$ cat src/rtl/dp_arb_pkg.sv
// dp_arb_pkg: shared opcodes, arbiter state encoding and micro-op struct for dp_op_arbiter.
package dp_arb_pkg;
  localparam logic [2:0] OP_NOP   = 3'd0;
  localparam logic [2:0] OP_COPY  = 3'd1;
  localparam logic [2:0] OP_LOAD1 = 3'd2;
  localparam logic [2:0] OP_LOAD2 = 3'd3;
  localparam logic [2:0] OP_ADD   = 3'd4;
  localparam logic [2:0] OP_SUB   = 3'd5;
  localparam logic [2:0] OP_MUL   = 3'd6;
  typedef enum logic [1:0] {ARB_FREE, ARB_OWN0, ARB_OWN1} arb_state_e;
  typedef struct packed {
    logic [2:0] op;
    logic [3:0] src1;
    logic [3:0] src2;
    logic [3:0] dest;
  } uop_t;
endpackage

$ cat src/rtl/dp_arb_lock_timer.sv
// dp_arb_lock_timer: counts idle cycles of a locked owner and pulses expire on the LOCK_MAX-th one.
module dp_arb_lock_timer #(
  parameter int LOCK_MAX = 16,
  parameter int CNT_W    = 5
) (
  input  logic clk,
  input  logic n_rst,
  input  logic active,
  input  logic owner_valid,
  input  logic accept,
  output logic expire
);
  logic [CNT_W-1:0] cnt_q, cnt_d;
  assign expire = active & ~owner_valid & (cnt_q == CNT_W'(LOCK_MAX - 1));
  // A valid-but-stalled owner holds the count rather than advancing it.
  always_comb begin
    cnt_d = (!active || accept || expire) ? '0 : owner_valid ? cnt_q : cnt_q + 1'b1;
  end
  always_ff @(posedge clk or negedge n_rst) begin
    if (!n_rst) cnt_q <= '0;
    else        cnt_q <= cnt_d;
  end
endmodule

$ cat src/rtl/dp_op_arbiter.sv
// dp_op_arbiter: round-robin, lockable arbiter sharing the datapath micro-op port between two sequencers.
// Define DP_ARB_HAZARD_EN to stall ops that read the register written by the op currently issued.
module dp_op_arbiter
  import dp_arb_pkg::*;
#(
  parameter int LOCK_MAX = 16,
  parameter int CNT_W    = 5
) (
  input  logic       clk,
  input  logic       n_rst,
  input  logic       req0_valid,
  input  logic [2:0] req0_op,
  input  logic [3:0] req0_src1,
  input  logic [3:0] req0_src2,
  input  logic [3:0] req0_dest,
  input  logic       req0_lock,
  output logic       req0_ready,
  input  logic       req1_valid,
  input  logic [2:0] req1_op,
  input  logic [3:0] req1_src1,
  input  logic [3:0] req1_src2,
  input  logic [3:0] req1_dest,
  input  logic       req1_lock,
  output logic       req1_ready,
  output logic [2:0] op,
  output logic [3:0] src1,
  output logic [3:0] src2,
  output logic [3:0] dest,
  input  logic       overflow,
  output logic       ovf0,
  output logic       ovf1,
  output logic       lock_err
);
  arb_state_e state_q, state_d;
  uop_t uop_q, uop_d, r0, r1;
  logic last_q, last_d, tag_q, tag_d;
  logic ovf0_q, ovf0_d, ovf1_q, ovf1_d, lock_err_q, lock_err_d;
  logic haz0, haz1, e0, e1, acc, gsel, lock_sel, active, owner_valid, expire;

  assign r0 = {req0_op, req0_src1, req0_src2, req0_dest};
  assign r1 = {req1_op, req1_src1, req1_src2, req1_dest};
  assign active = state_q != ARB_FREE;
  assign owner_valid = (state_q == ARB_OWN1) ? req1_valid : req0_valid;

`ifdef DP_ARB_HAZARD_EN
  assign haz0 = (uop_q.op != OP_NOP) && (req0_src1 == uop_q.dest || req0_src2 == uop_q.dest);
  assign haz1 = (uop_q.op != OP_NOP) && (req1_src1 == uop_q.dest || req1_src2 == uop_q.dest);
`else
  assign haz0 = 1'b0;
  assign haz1 = 1'b0;
`endif

  dp_arb_lock_timer #(.LOCK_MAX(LOCK_MAX), .CNT_W(CNT_W)) u_timer (
    .clk(clk), .n_rst(n_rst), .active(active), .owner_valid(owner_valid),
    .accept(acc), .expire(expire)
  );

  // last_q = 1 means requester 1 was granted most recently, so requester 0 wins a tie.
  always_comb begin
    e0 = req0_valid & ~haz0;
    e1 = req1_valid & ~haz1;
    req0_ready = (state_q == ARB_FREE) ? e0 & (~e1 | last_q) : (state_q == ARB_OWN0) & e0 & ~expire;
    req1_ready = (state_q == ARB_FREE) ? e1 & (~e0 | ~last_q) : (state_q == ARB_OWN1) & e1 & ~expire;
    acc = req0_ready | req1_ready;
    gsel = req1_ready;
    lock_sel = gsel ? req1_lock : req0_lock;
    uop_d = acc ? (gsel ? r1 : r0) : {OP_NOP, uop_q.src1, uop_q.src2, uop_q.dest};
    tag_d = acc ? gsel : tag_q;
    last_d = acc ? gsel : last_q;
    ovf0_d = overflow & (uop_q.op != OP_NOP) & ~tag_q;
    ovf1_d = overflow & (uop_q.op != OP_NOP) & tag_q;
    lock_err_d = lock_err_q | expire;
    state_d = expire ? ARB_FREE : !acc ? state_q : !lock_sel ? ARB_FREE : gsel ? ARB_OWN1 : ARB_OWN0;
  end

  always_ff @(posedge clk or negedge n_rst) begin
    if (!n_rst) begin
      state_q    <= ARB_FREE;
      uop_q      <= '0;
      last_q     <= 1'b1;
      tag_q      <= 1'b0;
      ovf0_q     <= 1'b0;
      ovf1_q     <= 1'b0;
      lock_err_q <= 1'b0;
    end else begin
      state_q    <= state_d;
      uop_q      <= uop_d;
      last_q     <= last_d;
      tag_q      <= tag_d;
      ovf0_q     <= ovf0_d;
      ovf1_q     <= ovf1_d;
      lock_err_q <= lock_err_d;
    end
  end

  assign op       = uop_q.op;
  assign src1     = uop_q.src1;
  assign src2     = uop_q.src2;
  assign dest     = uop_q.dest;
  assign ovf0     = ovf0_q;
  assign ovf1     = ovf1_q;
  assign lock_err = lock_err_q;
endmodule
$ cat config.mk
export PLATFORM = asap7
export DESIGN_NAME = dp_op_arbiter
export DESIGN_NICKNAME = d
export VERILOG_FILES = /design/src/rtl/dp_arb_pkg.sv /design/src/rtl/dp_arb_lock_timer.sv /design/src/rtl/dp_op_arbiter.sv
export SDC_FILE = /design/constraint.sdc
export NUM_CORES = 1
export LEC_CHECK = 0
export BUFFER_PORTS_ARGS = -buffer_cell BUFx4_ASAP7_75t_R
export CELL_PAD_IN_SITES_DETAIL_PLACEMENT = 0
export CELL_PAD_IN_SITES_GLOBAL_PLACEMENT = 1
export CORE_ASPECT_RATIO = 0.75
export CORE_MARGIN = 1
export CORE_UTILIZATION = 38
export CORNER = BC
export DETAILED_ROUTE_END_ITERATION = 16
export HOLD_SLACK_MARGIN = 3.0
export PLACE_DENSITY_LB_ADDON = 0.1
export SKIP_CTS_REPAIR_TIMING = 1
export SLEW_MARGIN = 20
export SYNTH_ARGS = -nofsm -noshare
export SYNTH_HDL_FRONTEND = slang
export SYNTH_SLANG_ARGS = --single-unit
$ cat constraint.sdc
# times in ps, capacitances in fF
create_clock -name clk -period 210 [get_ports clk]
set_clock_uncertainty 10 [all_clocks]
set_input_delay 21 -clock clk [delete_from_list [all_inputs] [get_ports clk]]
set_output_delay 21 -clock clk [all_outputs]
set_load 0.5 [all_outputs]
# Word level (Yosys, flattened, before mapping)

Cells that the tools add are included.

Bitwise operators: 21
Muxes and demuxes: 12
Add/sub/neg operators: 1
Reduce and logical (&&, ||, !) cells: 7
Equality and inequality tests: 4

Operator list:

| operator            | count |
|---|---|
| $mux 15             | 2 |
| $and 1x1->1         | 11 |
| $mux 5              | 2 |
| $mux 2              | 4 |
| $not 1->1           | 6 |
| $add 5x1->5 const B | 1 |
| $eq 5x4->1 const B  | 1 |
| $mux 1              | 4 |
| $or 1x1->1          | 4 |
| $reduce_bool 2->1   | 2 |
| $reduce_bool 3->1   | 1 |
| $eq 2x1->1 const B  | 1 |
| $eq 2x2->1 const B  | 1 |
| $logic_not 2->1     | 1 |
| $logic_or 1x1->1    | 2 |
| $ne 2x2->1 const B  | 1 |
| $logic_not 1->1     | 1 |

Word-level logic and storage cells: 56
Output and inout bits: 20
Register bits: 27
Bits of input ports: 37

# Logic depth before layout (Yosys ltp)

Gate-level depths: netlist of the first run.

Depth after elaboration: 12
Mapped depth: 6
Mapped depth without buffers: 5

# Hierarchy

A second synthesis of the first run with hierarchy kept.

Cells, all modules: 124
Area, all modules: 19.260 µm²

By module, submodules not included:

| module            | sequential area each (µm²) | cells an instance | area each (µm²) | times used |
|---|---|---|---|---|
| dp_op_arbiter     | 8.340                      | 101               | 15.674          | 1 |
| dp_arb_lock_timer | 1.895                      | 23                | 3.587           | 1 |

# Worst setup path before layout of the first run

No wires, ideal clock.

Path kind: reg2reg
From: reg state_q[0]
To: reg state_q[0]
Period minus slack after synthesis: 191.1 ps
Path buffers: 1
Path slack: 18.9 ps
Cell stages (with the launch flop): 7
Library setup time: 5.8 ps
Data required time: 194.2 ps
Arrival: 175.3 ps
Cell sequence: DFFASRHQNx1 INVx3 OA21x2 OR3x1 BUFx6f OR4x1 AO32x2

Word-level cells in the longest chain between the ends: 12
Elaborated cells between the ends (all ways): 22
Those cells by class: eq/ne: 2; mux: 8; bitwise: 9; reduce/logical: 3

Ends and longest elaborated chain:

| what                             | line                                     | text |
|---|---|---|
| start: declaration               | dp_op_arbiter.sv:34                      | `arb_state_e state_q, state_d;` |
| start signal: assignment         | dp_op_arbiter.sv:86                      | `state_q <= state_d;` |
| $eq 2x2->1                       | dp_op_arbiter.sv:43, dp_op_arbiter.sv:63 |  |
| $mux 1                           | dp_op_arbiter.sv:43                      | `assign owner_valid = (state_q == ARB_OWN1) ? req1_valid : req0_valid;` |
| $not 1->1                        | dp_arb_lock_timer.sv:14                  | `assign expire = active & ~owner_valid & (cnt_q == CNT_W'(LOCK_MAX - 1));` |
| $and 1x1->1 (2 in series)        | dp_arb_lock_timer.sv:14                  |  |
| $not 1->1                        | dp_op_arbiter.sv:62, dp_op_arbiter.sv:63 |  |
| $and 1x1->1                      | dp_op_arbiter.sv:63                      | `req1_ready = (state_q == ARB_FREE) ? e1 & (~e0 \| ~last_q) : (state_q == ARB_OWN1) & e1 & ~expire;` |
| $mux 1                           | dp_op_arbiter.sv:63                      |  |
| $mux 2 or $mux 1 (tied branches) | dp_op_arbiter.sv:73, dp_op_arbiter.sv:66 |  |
| $mux 2 (3 in series)             | dp_op_arbiter.sv:73                      | `state_d = expire ? ARB_FREE : !acc ? state_q : !lock_sel ? ARB_FREE : gsel ? ARB_OWN1 : ARB_OWN0;` |

Parallel ways exist; a longest one is shown, timed or not. The select of a mux whose other input is x is not followed.
A chain may end at the register's enable or synchronous reset.

# Final worst setup path of the first run

From: reg state_q[0]
To: reg u_timer.cnt_q[1]

Word-level cells in the longest chain between the ends: 12
Elaborated cells between the ends (all ways): 21
Those cells by class: eq/ne: 3; mux: 4; bitwise: 9; reduce/logical: 5

Ends and longest elaborated chain:

| what                                           | line                                     | text |
|---|---|---|
| $eq 2x2->1                                     | dp_op_arbiter.sv:43, dp_op_arbiter.sv:63 |  |
| $mux 1                                         | dp_op_arbiter.sv:43                      |  |
| $not 1->1                                      | dp_arb_lock_timer.sv:14                  |  |
| $and 1x1->1 (2 in series)                      | dp_arb_lock_timer.sv:14                  |  |
| $not 1->1                                      | dp_op_arbiter.sv:62, dp_op_arbiter.sv:63 |  |
| $and 1x1->1, on equally long branches          | dp_op_arbiter.sv:62, dp_op_arbiter.sv:63 |  |
| $mux 1, on equally long branches               | dp_op_arbiter.sv:62, dp_op_arbiter.sv:63 |  |
| $or 1x1->1                                     | dp_op_arbiter.sv:64                      | `acc = req0_ready \| req1_ready;` |
| $logic_or 1x1->1 (2 in series)                 | dp_arb_lock_timer.sv:17                  | `cnt_d = (!active \|\| accept \|\| expire) ? '0 : owner_valid ? cnt_q : cnt_q + 1'b1;` |
| $ne 2x2->1 (no line) or $mux 5 (tied branches) | --                                       |  |
| end signal: assignment                         | dp_arb_lock_timer.sv:21                  | `else cnt_q <= cnt_d;` |
| end: declaration                               | dp_arb_lock_timer.sv:13                  | `logic [CNT_W-1:0] cnt_q, cnt_d;` |

Parallel ways exist; a longest one is shown, timed or not.

==> results of run 1 <==
==> metal layers <==
layer	up-vias	part of all wire, %
M5	0	5.2
M4	25	9.6
M6	0	0
M2	859	37
M3	103	48
M1	632	-
M7	-	0
==> where the power goes <==
| part | switching (mW) | internal [mW] | leakage (nW) | total [mW] |
|---|---|---|---|---|
| logic | 0.111 | 0.196 | 11.7 | 0.307 |
| registers | 0.0207 | 0.215 | 3.02 | 0.236 |
| clock network | 0.0621 | 0.0232 | 0.196 | 0.0853 |
==> stage by stage <==
| stage | power (mW) | setup slack, ps | util [%] | instance area [um2] |
|---|---|---|---|---|
| after floorplan | 0.374 | 18.9 | - | 18.9 |
| after global placement | 0.476 | 21.8 | 57.7 | 25.6 |
| after detailed placement | 0.479 | 17.8 | 57.7 | 25.6 |
| after CTS | 0.561 | -18.6 | 58.4 | 25.9 |
| after global routing | 0.648 | 2.10 | 68.5 | 30.4 |
| final | 0.628 | 5.75 | 68.5 | 30.4 |
==> synth_stat cells <==
| master | instances |
|---|---|
| XOR2x2 | 1 |
| AO222x2 | 12 |
| AO22x1 | 1 |
| AND3x1 | 7 |
| INVx1 | 23 |
| AO21x1 | 6 |
| INVx2 | 1 |
| TIEHIx1 | 1 |
| AND2x2 | 7 |
| OR3x4 | 1 |
| BUFx2 | 4 |
| AO32x2 | 2 |
| OA211x2 | 2 |
| OA21x2 | 2 |
| DFFASRHQNx1 | 27 |
| NAND2x1 | 2 |
| BUFx6f | 1 |
| NOR2x1 | 1 |
| OR2x2 | 1 |
| OR3x1 | 2 |
| INVx3 | 1 |
| OAI21x1 | 3 |
| OR4x1 | 1 |
==> sequential cells by signal (all words and copies together) (netlist names) <==
register,count
dest,4
last_q,1
lock_err,1
op,3
ovf0,1
ovf1,1
src1,4
src2,4
state_q,2
tag_q,1
u_timer.cnt_q,5
==> tightest hold or removal path: stages <==
cell	delay (ps)
BUFx2	10
BUFx4	16
BUFx2	38
==> how the worst min path moves through the flow <==
stage / from / to / slack [ps] / cells after the start
finish: n_rst / lock_err / 4 / 3
global route: req1_src1[3] / src1[3] / 3 / 3
CTS: n_rst / lock_err / -26 / 1
detailed placement: n_rst / lock_err / 20 / 1
global placement: n_rst / lock_err / 21 / 1
floorplan: n_rst / last_q / -15 / 0
==> cell type report <==
type / instances / area [um2]
multi-input cells: 51 / 6.07
fillers: 226 / 14.0
clock inverters: 1 / 0.0875
repair buffers: 115 / 10.3
well taps: 42 / 1.22
flip-flops and latches: 27 / 10.2
tie cells: 27 / 1.18
inverters: 25 / 1.14
clock buffers: 3 / 0.219
==> cell families (layout without fill, tap and decap cells) <==
kind of cell | Yosys count | in the layout
other | 1 | 27
AOI/OAI and AO/OA | 28 | 28
and+or+nand+nor | 22 | 22
xor gates and xnor gates | 1 | 1
buffers and inverters | 30 | 144
DFF | 27 | 27
==> flow_summary.ini, run 1 <==
[final_layout]
final_layout_size_suffix_gt1_share_pct = 60.6
area_growth_syn_to_layout_pct = 70.8
num_antenna_cells = 0
finalNonFillerCells = 291
layout_commonest_cell = BUFx4
finalNetCount = 287
final_cell_mix = BUFx4 (56), BUFx2 (49), DFFASRHQNx1 (27), TIEHIx1 (27), INVx1 (23)

[logic_synthesis]
synth.yosys.seq_area_share_pct = 57.5
synth-xor-area-share_pct = 0.901
synthCells = 109
yosysTopAreaCellShare_pct = 57.5
synth_fa_ha_area_share_pct = 0
yosys.area.top_type = DFFASRHQNx1
synth_area_leaders = DFFASRHQNx1 (57%), AO222x2 (12%), INVx1 (5.7%)
synth_area_um2 = 17.8
syn_area_per_cell_um2 = 0.163
ys_ff_latch = 27
synth_compound_area_share_pct = 21.4
synth_cell_types = 23
yosysWarnings = 1
synth_comb_area_leader = compound AO/OA/AOI/OAI gates
yosys.area_share.simple_pct = 11.1

[global_route]
busiest_layer = M2
m4_usage_pct = 2.90
grtUsageTotal_pct = 6.38
grt_pass1_wl_um = 629
grt_util_m2_pct = 14.4
grt_use_m3_pct = 12.4
grt_pass1_vias = 1368
grt_max_degree = 28
grt.overflow.total = 0

[clocking]
cts_buffer_depth = 2
cts_htree_levels = 1
clock_latency_ps = 39
cts_tree = built
cts_root_buf = BUFx2
clock_sinks = 27
numCtsBuffers = 3
clk_pin_slew_worst_paths_ps = 35

[setup_path]
cp-end-kind = flip-flop
path_max_fanout = 5
r2r_slack_ps = 6
cp_num_cells = 7
cp_num_buf_inv = 3
critPathTopFamily = flip-flops
r2r-end = u_timer.cnt_q[1]
worstReg2RegStart = state_q[0]
critPathMostFrequentCell = BUFx3
cp-start-kind = flip-flop
max_stage_delay_ps = 56
critical_path_arrival_ps = 221
crit_start = state_q[0]
cp.required_ps = 227
critPathCapture = u_timer.cnt_q[1]
critPathSlowestCell = DFFASRHQNx1
critPathKind = reg -> reg
critical_path.cell_chain = BUFx3, INVx3, OA21x2, OR3x1, BUFx3, XOR2x2, AND2x2
rr_worst_depth = 7

[floorplanning]
die_h_um = 7.93
coreArea_um2 = 44.4
io_pins = 57
dieWidth_um = 9.90
rows = 21
die_area_um2 = 78.5
start_util_pct = 40.1

[route]
route.m4.wl_um = 43
m2_length_um = 165
vias = 1619
wl_um = 446
drc = 0
wire_per_inst_um = 1.53
viasPerCell = 5.56
ant_nets = 0
first_iter_violations = 37
first_pass_iters = 2
m3WireLength_um = 213

[placed_design]
routabilityCongestion = 0.496
dpl.hpwl_um = 309
io_buffers = 56
placedCellCount = 230

[sta]
finalSetupTns_ps = 0
setup_viol_count_final = 0
period_needed_ps = 204
tightest_slew_ps = 93.8
holdWs_ps = 3.68
final_hold_viol_count = 0
drv_slew = 0
period_share_pct = 97.3
rsz0062_at_grt = false
slew_headroom_pct = 70.7
max_freq_mhz = 4900

[job]
max_cap_viol_count = 0

[worst_hold_path]
min_path_type = in -> async

[power]
power.density_nw_per_um2 = 20600
max-vdd-ir-drop_v = 0.00741
cellLeakagePower_nw = 14.9

[status]
status = finished clean
(Power assumes the default switching activity.)
==> inputs of run 2 (changes only) <==
--- a/config.mk
+++ b/config.mk
@@ -5,16 +5,15 @@
 export SDC_FILE = /design/constraint.sdc
 export NUM_CORES = 1
 export LEC_CHECK = 0
+export ABC_CLOCK_PERIOD_IN_PS = 210
 export BUFFER_PORTS_ARGS = -buffer_cell BUFx4_ASAP7_75t_R
-export CELL_PAD_IN_SITES_DETAIL_PLACEMENT = 0
-export CELL_PAD_IN_SITES_GLOBAL_PLACEMENT = 1
 export CORE_ASPECT_RATIO = 0.75
 export CORE_MARGIN = 1
-export CORE_UTILIZATION = 38
+export CORE_UTILIZATION = 49
 export CORNER = BC
 export DETAILED_ROUTE_END_ITERATION = 16
 export HOLD_SLACK_MARGIN = 3.0
-export PLACE_DENSITY_LB_ADDON = 0.1
+export PLACE_DENSITY = 0.81
 export SKIP_CTS_REPAIR_TIMING = 1
 export SLEW_MARGIN = 20
 export SYNTH_ARGS = -nofsm -noshare
==> run 2 against run 1 <==
Cell count decreased by 3.1%; die area decreased by 18%; combinational power decreased by 1%; total power decreased by 0.72%; critical path depth decreased by 4; clock power decreased by 0.9%; global-route usage increased by 1.3 points; clock-buffer cell count unchanged; sequential power about the same; utilization increased by 16 points; first-iteration DRC count decreased by 22%; critical path type is now reg -> out.
==> flow_summary.ini, run 2 (synthesis results as in run 1) <==
[clocking]
cts_tree = built
clock_sinks = 27
cts_htree_levels = 1
clock_latency_ps = 40
clk_pin_slew_worst_paths_ps = 35
numCtsBuffers = 3
cts_root_buf = BUFx2
cts_buffer_depth = 2

[floorplanning]
io_pins = 57
dieWidth_um = 8.96
start_util_pct = 50.2
die_h_um = 7.22
rows = 19
die_area_um2 = 64.7
coreArea_um2 = 35.5

[sta]
final_hold_viol_count = 0
setup_viol_count_final = 0
drv_slew = 0
tightest_slew_ps = 85.7
finalSetupTns_ps = 0
slew_headroom_pct = 73.2
period_share_pct = 97.5
rsz0062_at_grt = false
period_needed_ps = 205
max_freq_mhz = 4880

[final_layout]
final_util_pct = 84.1
layout_commonest_cell = BUFx4
largest_register_ffs = 5
final_layout_size_suffix_gt1_share_pct = 59.8
final_cell_mix = BUFx4 (56), BUFx2 (48), DFFASRHQNx1 (27), TIEHIx1 (27), INVx1 (23)
layout.area.seq_um2 = 10.2
regMostFlops = u_timer.cnt_q
finalNetCount = 282
fill_cells = 159
multi_input_area_um2 = 6.07
num_antenna_cells = 0
area_growth_syn_to_layout_pct = 67.5

[route]
m3WireLength_um = 229
first_pass_iters = 2
ant_nets = 0
wire_per_inst_um = 1.61
viasPerCell = 5.73
m2_length_um = 146
first_iter_violations = 29
route.m4.wl_um = 60
drc = 0
vias = 1616
wl_um = 455

[setup_path]
cp-end-kind = primary output
r2r_slack_ps = 7
critical_path_arrival_ps = 174
path_max_fanout = 7
critPathKind = reg -> out
cp.required_ps = 179
rr_worst_depth = 6
worstReg2RegStart = state_q[1]
r2r-end = u_timer.cnt_q[1]
cp-start-kind = flip-flop

[power]
max-vdd-ir-drop_v = 0.00718
total_power_uw = 623
cellLeakagePower_nw = 14.5
power.density_nw_per_um2 = 20900
pwr-share-comb_pct = 48.7
intPower_uw = 429
p_sw_uw = 194
pwr-share-clk_pct = 13.6
p_sw_share_pct = 31.1
p_seq_share_pct = 37.8

[placed_design]
routabilityCongestion = 0.518
dpl.hpwl_um = 322
io_buffers = 56

[worst_hold_path]
holdPathEnd = src2[0]
min_path_type = in -> reg
hp-start = req1_src2[0]
hold_depth = 3

[global_route]
grt_pass1_wl_um = 613
grt_pass1_vias = 1344
grt_max_degree = 28
grt.overflow.total = 0
grtUsageTotal_pct = 7.65

[status]
status = finished clean

[job]
max_cap_viol_count = 0
==> run 2: worst max path at each step <==
stage	start	to	slack, ps	depth (start not counted)
floorplan	state_q[0]	state_q[0]	19	6
detailed placement	state_q[0]	u_timer.cnt_q[1]	21	6
CTS	state_q[1]	req0_ready	-19	3
finish	state_q[1]	req1_ready	5	3
global route	state_q[1]	req1_ready	3	3
global placement	state_q[0]	u_timer.cnt_q[1]	24	6
==> run 2: per-layer routing <==
layer | GRT usage (%) | part of all wire, % | vias to the layer above
M6 | 0 | 0 | 0
M1 | - | - | 621
M5 | 1.61 | 4.2 | 0
M3 | 16.5 | 50 | 120
M4 | 4.29 | 13 | 23
M7 | 0 | 0 | -
M2 | 15.0 | 32 | 852
==> run 2: final cells by class <==
cell class                 instances  area share (%)
tap                               38            3.72
inverter                          25            3.81
clock buffer                       3           0.733
multi-input combinational         51            20.3
sequential                        27            34.3
clock inverter                     1           0.293
tie                               27            3.96
timing repair buffer             110            32.8
==> run 2: metrics by stage <==
step	worst slack [ps]	cell area [um2]	std cells	hold slack, ps
after floorplan	18.9	18.9	135	-14.8
after global routing	2.51	29.8	282	2.51
final	5.18	29.8	282	4.39
after global placement	24.1	25.6	227	20.0
after detailed placement	20.7	25.6	227	19.8
after CTS	-18.6	25.9	231	-25.2
==> run 2: worst max-delay path, stage by stage (launching register included) <==
cell,delay (ps)
DFFASRHQNx1,59
NAND2x2,21
OA211x2,31
BUFx4,22
==> run 2: power by group through the flow <==
stage               clock network (mW)  registers [mW]  logic [mW]
floorplan                            0           0.238       0.135
global placement                     0           0.240       0.237
detailed placement                   0           0.240       0.241
CTS                             0.0845           0.235       0.242
global route                    0.0891           0.237       0.314
finish                          0.0845           0.235       0.303
==> inputs of run 3 (changes only) <==
--- a/config.mk
+++ b/config.mk
@@ -14,6 +14,7 @@
 export DETAILED_ROUTE_END_ITERATION = 16
 export HOLD_SLACK_MARGIN = 3.0
 export PLACE_DENSITY = 0.81
+export REMOVE_ABC_BUFFERS = 1
 export SKIP_CTS_REPAIR_TIMING = 1
 export SLEW_MARGIN = 20
 export SYNTH_ARGS = -nofsm -noshare
==> run 3 against run 2 <==
Non-clock buffer count down 9; die area unchanged; sequential power hardly changed; clock-buffer cell count grew 1; first-iteration DRC count rose by 100%; critical path depth unchanged; via count shrank 0.68%; utilization down 2.1 points; cell count is 3.2% lower; cell area decreased by 2.5%; largest cell class unchanged; sequential share of layout area grew 0.90 points; worst setup slack improved by 0.17 ps.
==> flow_summary.ini, run 3 (synthesis results as in run 1) <==
[status]
status = finished clean

[floorplanning]
die_h_um = 7.22
start_util_pct = 50.2
dieWidth_um = 8.96
coreArea_um2 = 35.5
die_area_um2 = 64.7
io_pins = 57
rows = 19

[final_layout]
layout_commonest_cell = BUFx4
finalNonFillerCells = 273
final_cell_area_um2 = 29.1
area_growth_syn_to_layout_pct = 63.2
num_antenna_cells = 0
regMostFlops = u_timer.cnt_q
final_cell_mix = BUFx4 (56), BUFx2 (42), DFFASRHQNx1 (27), TIEHIx1 (27), INVx1 (23)
final_layout_size_suffix_gt1_share_pct = 57.9
largest_register_ffs = 5
final_util_pct = 81.9
finalNetCount = 273

[power]
total_power_uw = 610
max-vdd-ir-drop_v = 0.00735
cellLeakagePower_nw = 14.0
power.density_nw_per_um2 = 21000

[placed_design]
routabilityCongestion = 0.505
dpl.hpwl_um = 324
place_ws_ps = 14.3
placedCellCount = 227
io_buffers = 56
placed_area_um2 = 25.6

[clocking]
clock_sinks = 27
numCtsBuffers = 3
cts_root_buf = BUFx2
clock_latency_ps = 37
cts_buffer_depth = 2
cts_tree = built
cts_htree_levels = 1
clk_pin_slew_worst_paths_ps = 31

[sta]
finalSetupTns_ps = 0
rsz0062_at_grt = false
slew_headroom_pct = 72.4
period_share_pct = 97.5
layout_setup_ws_ps = 5.35
setup_viol_count_final = 0
holdWs_ps = 6.37
final_hold_viol_count = 0
max_freq_mhz = 4890
period_needed_ps = 205
tightest_slew_ps = 88.4
drv_slew = 0

[route]
drc = 0
ant_nets = 0
viasPerCell = 5.88
first_pass_iters = 2
wire_per_inst_um = 1.63
vias = 1605
wl_um = 446
first_iter_violations = 58

[setup_path]
rr_worst_depth = 6
r2r_slack_ps = 7
r2r-end = state_q[1]
critPathCapture = req1_ready
cp-end-kind = primary output
crit_start = state_q[1]
cp-start-kind = flip-flop
path_max_fanout = 12
critical_path_arrival_ps = 174
worstReg2RegStart = state_q[0]
critPathKind = reg -> out
cp.required_ps = 179

[global_route]
grt_pass1_wl_um = 608
grt_max_degree = 28
grt.overflow.total = 0
grtUsageTotal_pct = 7.57
grt_pass1_vias = 1442

[worst_hold_path]
min_path_type = in -> reg

[job]
max_cap_viol_count = 0
-- run 3: cell count changes in the layout (fill, tap and decap cells not counted), sizes merged --
cell,delta
BUF,-8
INV,-1
-- run 3: metal layers --
metal  up-vias  wire length [um]  share of wire [%]  global-route usage [%]
M2         807               124                 28                    14.1
M3         159               237                 53                    15.7
M5           0                24                5.4                    2.79
M7           -                 0                  0                       0
M6           0                 0                  0                       0
M1         603                 -                  -                       -
M4          36                60                 13                    4.81
-- run 3: cell type report --
type,instances,area [um2]
flip-flops and latches,27,10.2
repair buffers,101,9.10
fillers,137,6.40
multi-input cells,51,6.01
tie cells,27,1.18
inverters,25,1.14
well taps,38,1.11
clock buffers,4,0.292
-- run 3: power by group --
group | internal (mW) | switching (mW)
registers | 0.215 | 0.0184
clock network | 0.0257 | 0.0543
logic | 0.183 | 0.113
total | 0.424 | 0.186
-- run 3: worst min-delay path by stage --
stage / cells past startpoint / slack, ps / endpoint / startpoint
2_1_floorplan: 0 / -15 / last_q / n_rst
3_3_place_gp: 1 / 20 / src1[1] / n_rst
3_5_place_dp: 1 / 20 / src1[1] / n_rst
4_1_cts: 1 / -22 / src2[2] / n_rst
5_1_grt: 3 / 5 / src2[1] / req1_src2[1]
6_report: 3 / 6 / src2[1] / req1_src2[1]
-- run 3: worst max-delay path, cell delays in order, from the launching register on --
cell and delay, ps:
DFFASRHQNx1 49, NAND2x1 24, OA211x2 37, BUFx4 24
